[src/rtl/multicycle_control_fsm_if.sv]
// ============================================================================
// Module   : multicycle_control_fsm_if
// Purpose  : Instruction/data memory request-ready handshake bundle.
// Revision : 1.0
// ============================================================================
`default_nettype none

interface multicycle_control_fsm_if;
    logic instr_req;
    logic i_ready;
    logic data_req;
    logic data_we;
    logic d_ready;

    modport master (
        output instr_req,
        output data_req,
        output data_we,
        input  i_ready,
        input  d_ready
    );

    modport slave (
        input  instr_req,
        input  data_req,
        input  data_we,
        output i_ready,
        output d_ready
    );
endinterface

`default_nettype wire

[src/rtl/multicycle_control_fsm.sv]
// ============================================================================
// Module   : multicycle_control_fsm
// Purpose  : Multi-cycle RV32I control unit with wait-state handshakes,
//            illegal-instruction and bus-timeout traps, retired counter.
// Revision : 1.0
// ============================================================================
`default_nettype none

module multicycle_control_fsm #(
    parameter int TIMEOUT = 16,
    parameter int CNT_W   = 32
) (
    input  wire logic              clk,
    input  wire logic              rst,
    multicycle_control_fsm_if.master mem,
    input  wire logic [2:0]        fun3,
    input  wire logic [6:0]        fun7,
    input  wire logic              i_type,
    input  wire logic              r_type,
    input  wire logic              load,
    input  wire logic              store,
    input  wire logic              branch,
    input  wire logic              jal,
    input  wire logic              jalr,
    input  wire logic              lui,
    input  wire logic              auipc,
    input  wire logic              branch_taken,
    output logic                   ir_write,
    output logic                   pc_write,
    output logic                   pc_sel,
    output logic                   reg_write,
    output logic [1:0]             mem_to_reg,
    output logic                   operand_a,
    output logic                   operand_b,
    output logic [2:0]             imm_sel,
    output logic [3:0]             alu_control,
    output logic                   trap,
    output logic [1:0]             trap_cause,
    output logic [CNT_W-1:0]       instret
);

    localparam int TO_W = $clog2(TIMEOUT + 1) + 1;

    localparam logic [3:0] ALU_ADD  = 4'b0000;
    localparam logic [3:0] ALU_SUB  = 4'b0001;
    localparam logic [3:0] ALU_SLL  = 4'b0010;
    localparam logic [3:0] ALU_SLT  = 4'b0011;
    localparam logic [3:0] ALU_SLTU = 4'b0100;
    localparam logic [3:0] ALU_XOR  = 4'b0101;
    localparam logic [3:0] ALU_SRL  = 4'b0110;
    localparam logic [3:0] ALU_SRA  = 4'b0111;
    localparam logic [3:0] ALU_OR   = 4'b1000;
    localparam logic [3:0] ALU_AND  = 4'b1001;
    localparam logic [3:0] ALU_PASS = 4'b1111;

    typedef enum logic [2:0] {
        S_IDLE    = 3'd0,
        S_FETCH   = 3'd1,
        S_DECODE  = 3'd2,
        S_EXECUTE = 3'd3,
        S_MEM     = 3'd4,
        S_WB      = 3'd5,
        S_TRAP    = 3'd6
    } state_t;

    state_t            state;
    state_t            state_next;
    logic [TO_W-1:0]   wait_cnt;
    logic              timeout_hit;
    logic              illegal;
    logic              alt;
    logic [3:0]        dec_alu;
    logic [2:0]        dec_imm;
    logic [1:0]        dec_m2r;
    logic              is_load;
    logic              is_store;
    logic              is_branch;
    logic              is_link;
    logic              retire;
    logic [1:0]        cause_next;
    logic              instr_req_c;
    logic              data_req_c;
    logic              data_we_c;

    assign alt         = (fun7 == 7'b0100000);
    assign timeout_hit = (TIMEOUT != 0) && (wait_cnt == TO_W'(TIMEOUT - 1));

    always_comb begin
        illegal = !$onehot({i_type, r_type, load, store, branch, jal, jalr, lui, auipc});
        if (r_type && !((fun7 == 7'b0) || (alt && (fun3 == 3'b000 || fun3 == 3'b101))))
            illegal = 1'b1;
        if (i_type && fun3 == 3'b001 && fun7 != 7'b0)
            illegal = 1'b1;
        if (i_type && fun3 == 3'b101 && fun7 != 7'b0 && !alt)
            illegal = 1'b1;
        if (load && (fun3 == 3'b011 || fun3 == 3'b110 || fun3 == 3'b111))
            illegal = 1'b1;
        if (store && fun3 > 3'b010)
            illegal = 1'b1;
        if (branch && (fun3 == 3'b010 || fun3 == 3'b011))
            illegal = 1'b1;
        if (jalr && fun3 != 3'b000)
            illegal = 1'b1;
    end

    always_comb begin
        dec_alu = ALU_ADD;
        if (lui) begin
            dec_alu = ALU_PASS;
        end else if (r_type || i_type) begin
            case (fun3)
                3'b000:  dec_alu = (r_type && alt) ? ALU_SUB : ALU_ADD;
                3'b001:  dec_alu = ALU_SLL;
                3'b010:  dec_alu = ALU_SLT;
                3'b011:  dec_alu = ALU_SLTU;
                3'b100:  dec_alu = ALU_XOR;
                3'b101:  dec_alu = alt ? ALU_SRA : ALU_SRL;
                3'b110:  dec_alu = ALU_OR;
                default: dec_alu = ALU_AND;
            endcase
        end
        dec_imm = 3'b000;
        if (store)             dec_imm = 3'b001;
        else if (branch)       dec_imm = 3'b010;
        else if (jal)          dec_imm = 3'b011;
        else if (lui || auipc) dec_imm = 3'b100;
        dec_m2r = load ? 2'b01 : ((jal || jalr) ? 2'b10 : 2'b00);
    end

    always_ff @(posedge clk or negedge rst) begin
        if (!rst) state <= S_IDLE;
        else      state <= state_next;
    end

    always_comb begin
        state_next  = state;
        instr_req_c = 1'b0;
        data_req_c  = 1'b0;
        data_we_c   = 1'b0;
        ir_write    = 1'b0;
        pc_write    = 1'b0;
        pc_sel      = 1'b0;
        reg_write   = 1'b0;
        retire      = 1'b0;
        cause_next  = 2'b00;
        case (state)
            S_IDLE: state_next = S_FETCH;
            S_FETCH: begin
                instr_req_c = 1'b1;
                if (mem.i_ready) begin
                    ir_write   = 1'b1;
                    state_next = S_DECODE;
                end else if (timeout_hit) begin
                    cause_next = 2'b01;
                    state_next = S_TRAP;
                end
            end
            S_DECODE: begin
                if (illegal) begin
                    cause_next = 2'b10;
                    state_next = S_TRAP;
                end else begin
                    state_next = S_EXECUTE;
                end
            end
            S_EXECUTE: begin
                if (is_load || is_store) begin
                    state_next = S_MEM;
                end else if (is_branch) begin
                    pc_write   = 1'b1;
                    pc_sel     = branch_taken;
                    retire     = 1'b1;
                    state_next = S_FETCH;
                end else begin
                    state_next = S_WB;
                end
            end
            S_MEM: begin
                data_req_c = 1'b1;
                data_we_c  = is_store;
                if (mem.d_ready) begin
                    if (is_store) begin
                        pc_write   = 1'b1;
                        retire     = 1'b1;
                        state_next = S_FETCH;
                    end else begin
                        state_next = S_WB;
                    end
                end else if (timeout_hit) begin
                    cause_next = 2'b01;
                    state_next = S_TRAP;
                end
            end
            S_WB: begin
                reg_write  = 1'b1;
                pc_write   = 1'b1;
                pc_sel     = is_link;
                retire     = 1'b1;
                state_next = S_FETCH;
            end
            S_TRAP:  state_next = S_TRAP;
            default: state_next = S_IDLE;
        endcase
    end

    assign mem.instr_req = instr_req_c;
    assign mem.data_req  = data_req_c;
    assign mem.data_we   = data_we_c;
    assign trap          = (state == S_TRAP);

    // Instruction class is latched at DECODE so later states ignore the live flags.
    always_ff @(posedge clk or negedge rst) begin
        if (!rst) begin
            wait_cnt    <= '0;
            imm_sel     <= 3'b000;
            operand_a   <= 1'b0;
            operand_b   <= 1'b0;
            mem_to_reg  <= 2'b00;
            alu_control <= 4'b0000;
            is_load     <= 1'b0;
            is_store    <= 1'b0;
            is_branch   <= 1'b0;
            is_link     <= 1'b0;
            trap_cause  <= 2'b00;
            instret     <= '0;
        end else begin
            if ((state == S_FETCH || state == S_MEM) && state_next == state)
                wait_cnt <= wait_cnt + TO_W'(1);
            else
                wait_cnt <= '0;
            if (state == S_DECODE) begin
                imm_sel     <= dec_imm;
                operand_a   <= branch || jal || auipc;
                operand_b   <= !r_type;
                mem_to_reg  <= dec_m2r;
                alu_control <= dec_alu;
                is_load     <= load;
                is_store    <= store;
                is_branch   <= branch;
                is_link     <= jal || jalr;
            end
            if (state != S_TRAP && state_next == S_TRAP)
                trap_cause <= cause_next;
            if (retire)
                instret <= instret + CNT_W'(1);
        end
    end

endmodule

`default_nettype wire
[src/flat_wrapper.sv]
// flat-port wrapper written by rule: the top's interface ports become plain ports
module multicycle_control_fsm_flat 
#(
    parameter int TIMEOUT = 16,
    parameter int CNT_W   = 32
)
  (clk, rst, fun3, fun7, i_type, r_type, load, store, branch, jal, jalr, lui, auipc, branch_taken, ir_write, pc_write, pc_sel, reg_write, mem_to_reg, operand_a, operand_b, imm_sel, alu_control, trap, trap_cause, instret, mem_instr_req, mem_data_req, mem_data_we, mem_i_ready, mem_d_ready);
  multicycle_control_fsm_if mem_i ();
  input  wire logic clk;
  input  wire logic rst;
  input  wire logic [2:0] fun3;
  input  wire logic [6:0] fun7;
  input  wire logic i_type;
  input  wire logic r_type;
  input  wire logic load;
  input  wire logic store;
  input  wire logic branch;
  input  wire logic jal;
  input  wire logic jalr;
  input  wire logic lui;
  input  wire logic auipc;
  input  wire logic branch_taken;
  output logic ir_write;
  output logic pc_write;
  output logic pc_sel;
  output logic reg_write;
  output logic [1:0] mem_to_reg;
  output logic operand_a;
  output logic operand_b;
  output logic [2:0] imm_sel;
  output logic [3:0] alu_control;
  output logic trap;
  output logic [1:0] trap_cause;
  output logic [CNT_W-1:0] instret;
  output wire logic [$bits(mem_i.instr_req)-1:0] mem_instr_req;
  output wire logic [$bits(mem_i.data_req)-1:0] mem_data_req;
  output wire logic [$bits(mem_i.data_we)-1:0] mem_data_we;
  input wire logic [$bits(mem_i.i_ready)-1:0] mem_i_ready;
  input wire logic [$bits(mem_i.d_ready)-1:0] mem_d_ready;
  assign mem_instr_req = mem_i.instr_req;
  assign mem_data_req = mem_i.data_req;
  assign mem_data_we = mem_i.data_we;
  assign mem_i.i_ready = mem_i_ready;
  assign mem_i.d_ready = mem_d_ready;
  multicycle_control_fsm #(.TIMEOUT(TIMEOUT), .CNT_W(CNT_W)) u_core (.clk(clk), .rst(rst), .mem(mem_i), .fun3(fun3), .fun7(fun7), .i_type(i_type), .r_type(r_type), .load(load), .store(store), .branch(branch), .jal(jal), .jalr(jalr), .lui(lui), .auipc(auipc), .branch_taken(branch_taken), .ir_write(ir_write), .pc_write(pc_write), .pc_sel(pc_sel), .reg_write(reg_write), .mem_to_reg(mem_to_reg), .operand_a(operand_a), .operand_b(operand_b), .imm_sel(imm_sel), .alu_control(alu_control), .trap(trap), .trap_cause(trap_cause), .instret(instret));
endmodule
[config.mk]
export PLATFORM = ihp-sg13g2
export DESIGN_NAME = multicycle_control_fsm_flat
export DESIGN_NICKNAME = d
export VERILOG_FILES = /design/src/rtl/multicycle_control_fsm_if.sv /design/src/rtl/multicycle_control_fsm.sv /design/src/flat_wrapper.sv
export SDC_FILE = /design/constraint.sdc
export NUM_CORES = 1
export LEC_CHECK = 0
export BUFFER_PORTS_ARGS = -buffer_cell sg13g2_buf_2
export CAP_MARGIN = 20
export CELL_PAD_IN_SITES_DETAIL_PLACEMENT = 0
export CELL_PAD_IN_SITES_GLOBAL_PLACEMENT = 2
export CORE_MARGIN = 22
export CORE_UTILIZATION = 38
export DETAILED_ROUTE_END_ITERATION = 16
export GPL_TIMING_DRIVEN = 1
export PLACE_DENSITY_LB_ADDON = 0.1
export SLEW_MARGIN = 20
export SYNTH_ARGS = -nofsm -noshare
export SYNTH_HDL_FRONTEND = slang
export SYNTH_SLANG_ARGS = --single-unit
[constraint.sdc]
create_clock -name clk -period 2.2 [get_ports clk]
set_input_delay 0 -clock clk [delete_from_list [all_inputs] [get_ports clk]]
set_output_delay 0 -clock clk [all_outputs]
set_load 0.03 [all_outputs]
==> flow_summary_export.csv, run 1 <==
group,metric,value,unit
layout,nNetsFinal,448,
grt,busiest_layer,"Metal2",
clock_tree,clkTransAtPathRegs,0.03,ns
synthesis,syn-cell-area,5390,µm²
hold_path,min_to,"u_core.state[0]",
timing,clock_skew,0.00603,ns
clock_tree,clockBufferDepth,2,
placement,dp_hpwl,8560,µm
worst_setup_path,worstRegToRegCells,7,
synthesis,synthFlopType,"dfrbpq_1",
worst_setup_path,crit_chain,"inv_1 > nand3_1 > buf_1 > buf_1 > nor4_1 > dlygate4sd3_1 > a21oi_1",
timing,setup_ws,0.598,ns
worst_setup_path,cp_common_cell,"buf_1",
worst_setup_path,path_class,"reg2reg",
floorplan,dieArea,26600,µm²
pwr,p_leak,483,nW
placement,pre_cts_slack,0.717,ns
synthesis,syn_area_per_cell,17.3,µm²
worst_setup_path,timing.rr.end,"u_core.operand_a",
timing,fmax,624,MHz
floorplan,io_pins,77,
clock_tree,clock-sinks,57,
floorplan,die_x,163,µm
pwr,ir_worst_vdd,7570,µV
route,dr.pass1.iters,4,
floorplan,row_count,31,
timing,layout_min_cycle_time,1.60,ns
worst_setup_path,endpoint_kind,"register",
timing,worst_pin_slew,0.432,ns
grt,grt_use_total,0.0580,
synthesis,netlist_instances,311,
clock_tree,cts_root_buf,"buf_4",
grt,antenna_found_initial,0,
timing,finalCritPeriodShare,0.728,
floorplan,nWellTaps,0,
clock_tree,cts_tree,"done",
route,ant_nets,0,
timing,drv_slew,0,
timing,whs,0.0289,ns
layout,final_cells,429,
timing,drv_fanout,1,
job,maxCapViolations,0,
outcome,failed_checks,"fanout limit",
floorplan,initial_core_util,0.388,
synthesis,synth_common_cells,"57 x dfrbpq_1, 35 x nand2_1, 29 x xnor2_1, 27 x o21ai_1, 18 x nor2_1",
grt,grt_first_pass_wirelength,17200,µm
synthesis,ys_warn_count,1,
grt,overflow,0,
placement,io_buffers,76,
synthesis,synth_fp_nets,335,
worst_setup_path,r2r_setup_slack,0.60,ns
timing,grt_setup_unrepaired,"no",
worst_setup_path,crit_required,2.40,ns
synthesis,synth_top_area_share,0.518,
synthesis,ys_seq_elements,57,
clock_tree,cts_made_buffers,17,
hold_path,min_path_type,"in2reg",
synthesis,synth_top_area_cell,"dfrbpq_1",
layout,largest_register_ffs,32,
layout,antennaDiodeCount,0,
clock_tree,clk_latency,0.33,ns
route,wl_per_cell,25.6,µm
pwr,power_density,533,nW/µm²
synthesis,synth_seq_area_share,0.518,
layout,top_regs,"u_core.instret: 32 flops, u_core.wait_cnt: 6 flops, u_core.alu_control: 4 flops",
clock_tree,cts_max_level,4,
floorplan,die_h,163,µm
timing,hold_viol,0,
route,wl,11000,µm
worst_setup_path,worst-path-max-fanout,8,
grt,grt_max_degree,17,
worst_setup_path,crit_slowest_cell,"dlygate4sd3_1",
timing,slew_headroom,0.828,
clock_tree,cts_setup_buffers,0,
hold_path,whs_path_depth,4,
grt,use_metal4,0,
worst_setup_path,reg2reg_from,"u_core.state[0]",
layout,syn_to_final_growth,24.3,%
route,viasPerCell,5.83,
pwr,p_total,3.57,mW
grt,grt_use_metal2,0.148,
placement,placed_cell_area,6090,µm²
route,vias,2500,
synthesis,netlist_top_cells_area,"dfrbpq_1 52%, xnor2_1 7.8%, nand2_1 4.7%",
floorplan,coreArea,13900,µm²
route,drt_iter0_drc,153,
worst_setup_path,critPathLaunchType,"register",
timing,setup_violations,0,
worst_setup_path,cp_num_buf_inv,4,
worst_setup_path,crit_arrival,1.81,ns
outcome,status,"finished, violations left",
layout,largest-register,"u_core.instret",
grt,metal3_usage,0.0912,
layout,drive_gt1_frac,0.238,
route,drcViolationCount,0,
layout,final_core_util,0.482,
hold_path,min_from,"mem_i_ready",
synthesis,ys_types,31,
worst_setup_path,slowest_delay,0.40,ns
layout,stdcell_area,6700,µm²
synthesis,synth.most_common_cell,"dfrbpq_1",
worst_setup_path,crit_family,"buffers and inverters",
placement,gp_congestion,0.530,
timing,finalSetupTns,0,ns
grt,grt_pass1_vias,2707,
placement,dp_cells,394,
## cells by family after synthesis
logic type             count (synthesis)  share of synthesized area
AND/OR/NAND/NOR                      139                      0.236
flip-flops                            57                      0.518
AO/OA/AOI/OAI                         47                     0.0872
XOR/XNOR                              43                      0.116
buffers and inverters                 22                     0.0327
multiplexers                           3                     0.0101
## power by group
group          internal (mW)  switching [mW]
clock                  0.556           0.311
combinational          0.324           0.540
sequential              1.72           0.121
## per-layer routing
metal,wire [µm],up-vias
Metal2,6060,1139
Metal4,69,0
Metal1,-,1345
Metal5,0,-
Metal3,4850,16
## timing repair
| action | in CTS | in global routing |
|---|---|---|
| hold endpoints to repair | 20 | 0 |
| hold buffers | 11 | 0 |
| setup endpoints to repair | 0 | 0 |
| gates resized for setup | 0 | 0 |
## cell type report
type,instances,area [µm²]
clock buffer,17,392
clock inverter,7,38.1
fill,838,7190
inverter,12,65.3
multi-input combinational,232,2420
sequential,57,2790
timing repair buffer,104,992
## worst min-delay path: stages
cell and delay, ns:
buf_2 0.08, a21oi_1 0.05, a221oi_1 0.12, o21ai_1 0.05
## worst max path at each step
stage,slack [ns],cells past startpoint,endpoint,from
after floorplan,0.91,6,u_core.instret[29],u_core.state[0]
after global placement,0.74,7,u_core.instret[23],u_core.state[2]
after detailed placement,0.72,7,u_core.instret[18],u_core.state[2]
after CTS,0.59,7,u_core.operand_a,u_core.state[0]
after global routing,0.41,7,u_core.operand_a,u_core.state[0]
final,0.60,7,u_core.operand_a,u_core.state[0]
## cells in the final DEF, fill, tap and decap left out, drive strengths merged, types with 14 or more instances in the layout
cell and n:
buf 110, dfrbpq 57, nand2 35, xnor2 29, o21ai 27, nor2 22, inv 19, nor3 17
nand3 15, xor2 14
Power figures use the tool's default switching activity.
==> run 2: changes to the inputs <==
Settings changed: ABC_AREA set to 1, CORE_UTILIZATION 38 to 31.
Clock period 2.2 ns to 1.39 ns, I/O delays scaled along.
==> flow_summary_export.csv, run 2 <==
group,metric,value,unit
outcome,status,"finished, violations left",
outcome,failed_checks,"fanout limit, setup timing",
synthesis,synth_top_area_share,0.539,
worst_setup_path,crit_slowest_cell,"dfrbpq_2",
pwr,p_comb_frac,0.268,
timing,grt_setup_unrepaired,"yes",
grt,grt_pass1_vias,2963,
clock_tree,clkTransAtPathRegs,0.03,ns
clock_tree,cts_max_level,4,
hold_path,min_path_type,"in2reg",
layout,largest-register,"u_core.instret",
timing,setup_violations,6,
layout,nNetsFinal,541,
floorplan,die_x,173,µm
layout,antennaDiodeCount,0,
synthesis,synth_comb_area_leader,"simple AND/OR/NAND/NOR gates",
synthesis,synth_simple_gate_area_frac,0.237,
floorplan,io_pins,77,
synthesis,syn_area_per_cell,15.9,µm²
layout,largest_register_ffs,32,
placement,dp_hpwl,9310,µm
layout,top_regs,"u_core.instret: 32 flops, u_core.wait_cnt: 6 flops, u_core.alu_control: 4 flops",
pwr,power_frac_seq,0.481,
floorplan,coreArea,16600,µm²
timing,layout_min_cycle_time,1.50,ns
synthesis,ys_types,28,
pwr,p_leak,610,nW
pwr,switchingPower,1.58,mW
worst_setup_path,critPathLaunchType,"register",
pwr,ir_worst_vdd,11900,µV
floorplan,initial_core_util,0.312,
pwr,p_int,4.23,mW
clock_tree,clk_latency,0.33,ns
timing,hold_viol,0,
synthesis,synth_top_area_cell,"dfrbpq_1",
route,vias,2665,
worst_setup_path,crit_chain,"inv_4 > nand3_1 > nor2b_2 > nand2_2 > nand3_1 > nor3_2 > nand3_1 > nor3_2 > nand3_1 > nor3_2 > buf_1 > xor2_1",
synthesis,syn-cell-area,5190,µm²
grt,grt_max_degree,17,
worst_setup_path,crit_arrival,1.69,ns
synthesis,synth_fp_nets,350,
timing,fmax,669,MHz
route,metal2_length,6290,µm
clock_tree,clockBufferDepth,2,
synthesis,synth.most_common_cell,"dfrbpq_1",
synthesis,synth_mux_area_frac,0.00350,
synthesis,synth-xor-area-share,0.0700,
synthesis,netlist_instances,326,
floorplan,nWellTaps,0,
route,wl,11700,µm
clock_tree,cts_root_buf,"buf_4",
floorplan,dieArea,30000,µm²
timing,drv_fanout,1,
worst_setup_path,endpoint_kind,"register",
synthesis,netlist_top_cells_area,"dfrbpq_1 54%, nor2_1 5.0%, inv_1 4.9%",
placement,gp_congestion,0.515,
synthesis,ys_warn_count,1,
route,dr.pass1.iters,4,
job,maxCapViolations,0,
pwr,p_total,5.81,mW
floorplan,die_h,173,µm
worst_setup_path,worst-path-max-fanout,3,
route,wl_metal3,5320,µm
grt,grt_first_pass_wirelength,18600,µm
clock_tree,cts_made_buffers,17,
worst_setup_path,path_class,"reg2reg",
placement,io_buffers,76,
grt,antenna_found_initial,0,
pwr,power_density,794,nW/µm²
layout,final_cell_mix,"88 x buf_1, 81 x buf_2, 54 x dfrbpq_1",
route,wl_metal4,92,µm
synthesis,ys_seq_elements,57,
timing,finalSetupTns,-0.444,ns
layout,drive_gt1_frac,0.270,
clock_tree,cts_tree,"done",
worst_setup_path,cp_common_cell,"nand3_1",
timing,drv_slew,0,
route,wl_per_cell,22.1,µm
timing,clock_skew,0.0106,ns
timing,finalCritPeriodShare,1.08,
synthesis,synth-compound-area-share,0.0951,
worst_setup_path,crit_required,1.59,ns
timing,worst_pin_slew,0.242,ns
timing,slew_headroom,0.903,
synthesis,synth_seq_area_share,0.539,
floorplan,row_count,34,
layout,multi_input_area,2230,µm²
pwr,clkPwrFrac,0.251,
layout,syn_to_final_growth,41.1,%
timing,whs,0.0165,ns
worst_setup_path,slowest_delay,0.20,ns
clock_tree,clock-sinks,57,
layout,final_common_cell,"buf_1",
synthesis,synth_common_cells,"57 x dfrbpq_1, 47 x inv_1, 36 x nor2_1, 35 x nand2_1, 23 x a21oi_1",
timing,setup_ws,-0.105,ns
route,drcViolationCount,0,
grt,overflow,0,
grt,grt_use_total,0.0548,
route,ant_nets,0,
synthesis,synthFlopType,"dfrbpq_1",
route,viasPerCell,5.03,
pwr,p_sw_frac,0.272,
layout,regArea,2800,µm²
layout,fillers,1077,
route,drt_iter0_drc,63,
-- run 2: kinds of logic (layout without fill, tap and decap cells) --
kind of cell / count (synthesis) / after routing
simple gates: 141 / 141
flops: 57 / 57
mux: 1 / 1
compound gates: 51 / 51
xor+xnor: 25 / 25
buf+inv: 51 / 255
-- run 2: repair_timing --
action,in CTS,in global routing
resized for setup,5,35
pin swaps,2,10
setup buffers,11,11
setup endpoints to repair,12,27
hold endpoints to repair,15,0
hold buffers,12,0
-- run 2: critical path, delay by kind of cell, from the launching register on --
kind | cells | cell delay [ns]
AND/OR/NAND/NOR | 9 | 0.92
XOR/XNOR | 1 | 0.09
flip-flops | 1 | 0.20
buffers and inverters | 2 | 0.14
-- run 2: power groups by stage --
stage	Clock, mW	Combinational (mW)	Sequential (mW)
floorplan	0	0.595	3.05
global placement	0	1.48	2.81
detailed placement	0	1.48	2.82
CTS	1.50	1.53	2.80
global route	1.59	1.74	2.82
finish	1.46	1.56	2.80
-- run 2: per-layer routing --
layer | global-route usage | share of wire | up-vias
Metal1 | - | - | 1521
Metal2 | 0.133 | 0.54 | 1131
Metal3 | 0.0909 | 0.45 | 13
Metal4 | 0 | 0.0079 | 0
Metal5 | 0 | 0 | -
-- run 2: path summary, 6_finish.rpt --
check | endpoint | slack, ns | depth (start not counted) | startpoint
worst max-delay path | u_core.instret[27] | -0.11 | 12 | u_core.state[1]
worst min-delay path | u_core.imm_sel[2] | 0.02 | 4 | jal
worst max register to register | u_core.instret[27] | -0.11 | 12 | u_core.state[1]
worst min register to register | u_core.instret[31] | 0.29 | 1 | u_core.instret[31]
max in group asynchronous | u_core.state[2] | 0.60 | 4 | rst
min in group asynchronous | u_core.is_link | 0.30 | 2 | rst
-- run 2: cell type report --
cell class                 count  area share
clock buffer                  25      0.0615
clock inverter                 7     0.00521
inverter                      49      0.0377
multi-input combinational    218       0.305
sequential                    57       0.382
timing repair buffer         174       0.208
-- run 2: metrics by stage --
step,worst slack [ns],cell area [µm²],util,cells
floorplan,-0.485,5190,-,326
global placement,-0.0969,6430,0.388,477
detailed placement,-0.165,6430,0.388,477
CTS,-0.132,7210,0.434,531
global route,-0.290,7320,0.441,530
finish,-0.105,7320,0.441,530
==> run 3: changes to the inputs <==
Settings changed: SETUP_SLACK_MARGIN set to 0.3.
==> flow_summary_export.csv, run 3 (synthesis gave the netlist of run 2 again) <==
group,metric,value,unit
timing,fmax,632,MHz
timing,layout_min_cycle_time,1.58,ns
timing,drv_slew,0,
layout,regArea,2800,µm²
hold_path,whs_path_depth,5,
route,dr.pass1.iters,4,
timing,slew_headroom,0.909,
placement,gp_congestion,0.536,
clock_tree,cts_made_buffers,17,
layout,largest-register,"u_core.instret",
placement,dp_hpwl,9350,µm
route,vias,2753,
worst_setup_path,slowest_delay,0.20,ns
worst_setup_path,critPathLaunchType,"register",
route,viasPerCell,4.98,
timing,clock_skew,0.00572,ns
pwr,ir_worst_vdd,9640,µV
layout,largest_register_ffs,32,
floorplan,coreArea,16600,µm²
layout,antennaDiodeCount,0,
layout,final_common_cell,"buf_1",
worst_setup_path,crit_family,"simple AND/OR/NAND/NOR gates",
timing,whs,0.00239,ns
floorplan,io_pins,77,
grt,overflow,0,
route,drt_iter0_drc,94,
worst_setup_path,crit_arrival,1.80,ns
clock_tree,cts_tree,"done",
timing,grt_setup_unrepaired,"yes",
grt,grt_max_degree,17,
route,ant_nets,0,
layout,syn_to_final_growth,46.0,%
worst_setup_path,worstRegToRegCells,15,
pwr,p_leak,600,nW
route,wl_metal4,55,µm
route,drcViolationCount,0,
timing,finalCritPeriodShare,1.14,
layout,final_cell_mix,"98 x buf_1, 90 x buf_2, 52 x dfrbpq_1",
layout,multi_input_area,2230,µm²
worst_setup_path,path_class,"reg2reg",
clock_tree,clkTransAtPathRegs,0.03,ns
outcome,failed_checks,"fanout limit, setup timing",
timing,drv_fanout,1,
route,wl_metal3,5240,µm
floorplan,die_x,173,µm
floorplan,initial_core_util,0.312,
pwr,power_density,784,nW/µm²
floorplan,row_count,34,
grt,antenna_found_initial,0,
clock_tree,cts_max_level,4,
pwr,p_total,5.94,mW
grt,grt_first_pass_wirelength,18600,µm
timing,finalSetupTns,-2.25,ns
placement,io_buffers,76,
worst_setup_path,path_depth,15,
layout,top_regs,"u_core.instret: 32 flops, u_core.wait_cnt: 6 flops, u_core.alu_control: 4 flops",
timing,hold_viol,0,
outcome,status,"finished, violations left",
grt,grt_pass1_vias,2949,
layout,stdcell_area,7570,µm²
worst_setup_path,crit_required,1.60,ns
placement,dp_cells,474,
layout,drive_gt1_frac,0.295,
route,metal2_length,6800,µm
placement,placed_cell_area,6420,µm²
worst_setup_path,cp_num_buf_inv,6,
clock_tree,cts_root_buf,"buf_4",
worst_setup_path,crit_slowest_cell,"dfrbpq_2",
timing,setup_ws,-0.192,ns
hold_path,min_path_type,"in2reg",
layout,fillers,1065,
clock_tree,clk_latency,0.33,ns
route,wl_per_cell,21.9,µm
floorplan,dieArea,30000,µm²
route,wl,12100,µm
clock_tree,clock-sinks,57,
floorplan,die_h,173,µm
timing,worst_pin_slew,0.229,ns
timing,setup_violations,19,
grt,grt_use_total,0.0546,
worst_setup_path,endpoint_kind,"register",
floorplan,nWellTaps,0,
layout,nNetsFinal,564,
job,maxCapViolations,0,
layout,final_cells,553,
worst_setup_path,worst-path-max-fanout,3,
clock_tree,clockBufferDepth,2,
worst_setup_path,crit_chain,"inv_4 > nand3_1 > nor2b_2 > nand2_2 > nand3_1 > nor3_2 > nand3_1 > buf_1 > buf_1 > buf_1 > buf_1 > buf_2 > nor2b_2 > nand3_1 > nor2b_1",
[run 3: metal layers]
layer	part of all wire	vias up	GRT usage
Metal3	0.43	17	0.0851
Metal4	0.0045	0	0
Metal1	-	1560	-
Metal2	0.56	1176	0.140
Metal5	0	-	0
[run 3: power by group]
part           internal (mW)  switching, mW  total [mW]
clock network          0.944          0.515        1.46
registers               2.69          0.131        2.82
logic                  0.697          0.961        1.66
total                   4.33           1.61        5.94
[run 3: path summary, 6_finish.rpt]
path / from / to / slack [ns]
setup reg to reg: u_core.state[1] / u_core.instret[18] / -0.19
hold reg to reg: u_core.instret[31] / u_core.instret[31] / 0.28
hold / removal: fun3[0] / u_core.alu_control[2] / 0.002
max in group asynchronous: rst / u_core.instret[11] / 0.63
setup / recovery: u_core.state[1] / u_core.instret[18] / -0.19
min in group asynchronous: rst / u_core.instret[26] / 0.29
[run 3: worst min-delay path: stages]
cell and delay, ns:
buf_2 0.09, a21oi_2 0.08, nor2_1 0.04, o21ai_1 0.04, a22oi_1 0.05
[run 3: layout make-up]
class,count,area share
clock buffer,25,0.0594
clock inverter,7,0.00503
inverter,49,0.0369
multi-input combinational,218,0.295
sequential,57,0.370
timing repair buffer,197,0.234
[run 3: through the flow]
stage | worst slack, ns | util
after floorplan | -0.485 | -
after global placement | -0.134 | 0.387
after detailed placement | -0.128 | 0.387
after CTS | -0.122 | 0.443
after global routing | -0.335 | 0.456
final | -0.192 | 0.456
[run 3: timing repair]
action / CTS / global route
resized for setup: 30 / 28
cloned: 0 / 0
hold endpoints to repair: 15 / 0
endpoints found under the setup margin: 45 / 51
pin swaps: 5 / 9
hold buffers: 10 / 0
setup buffers: 21 / 16
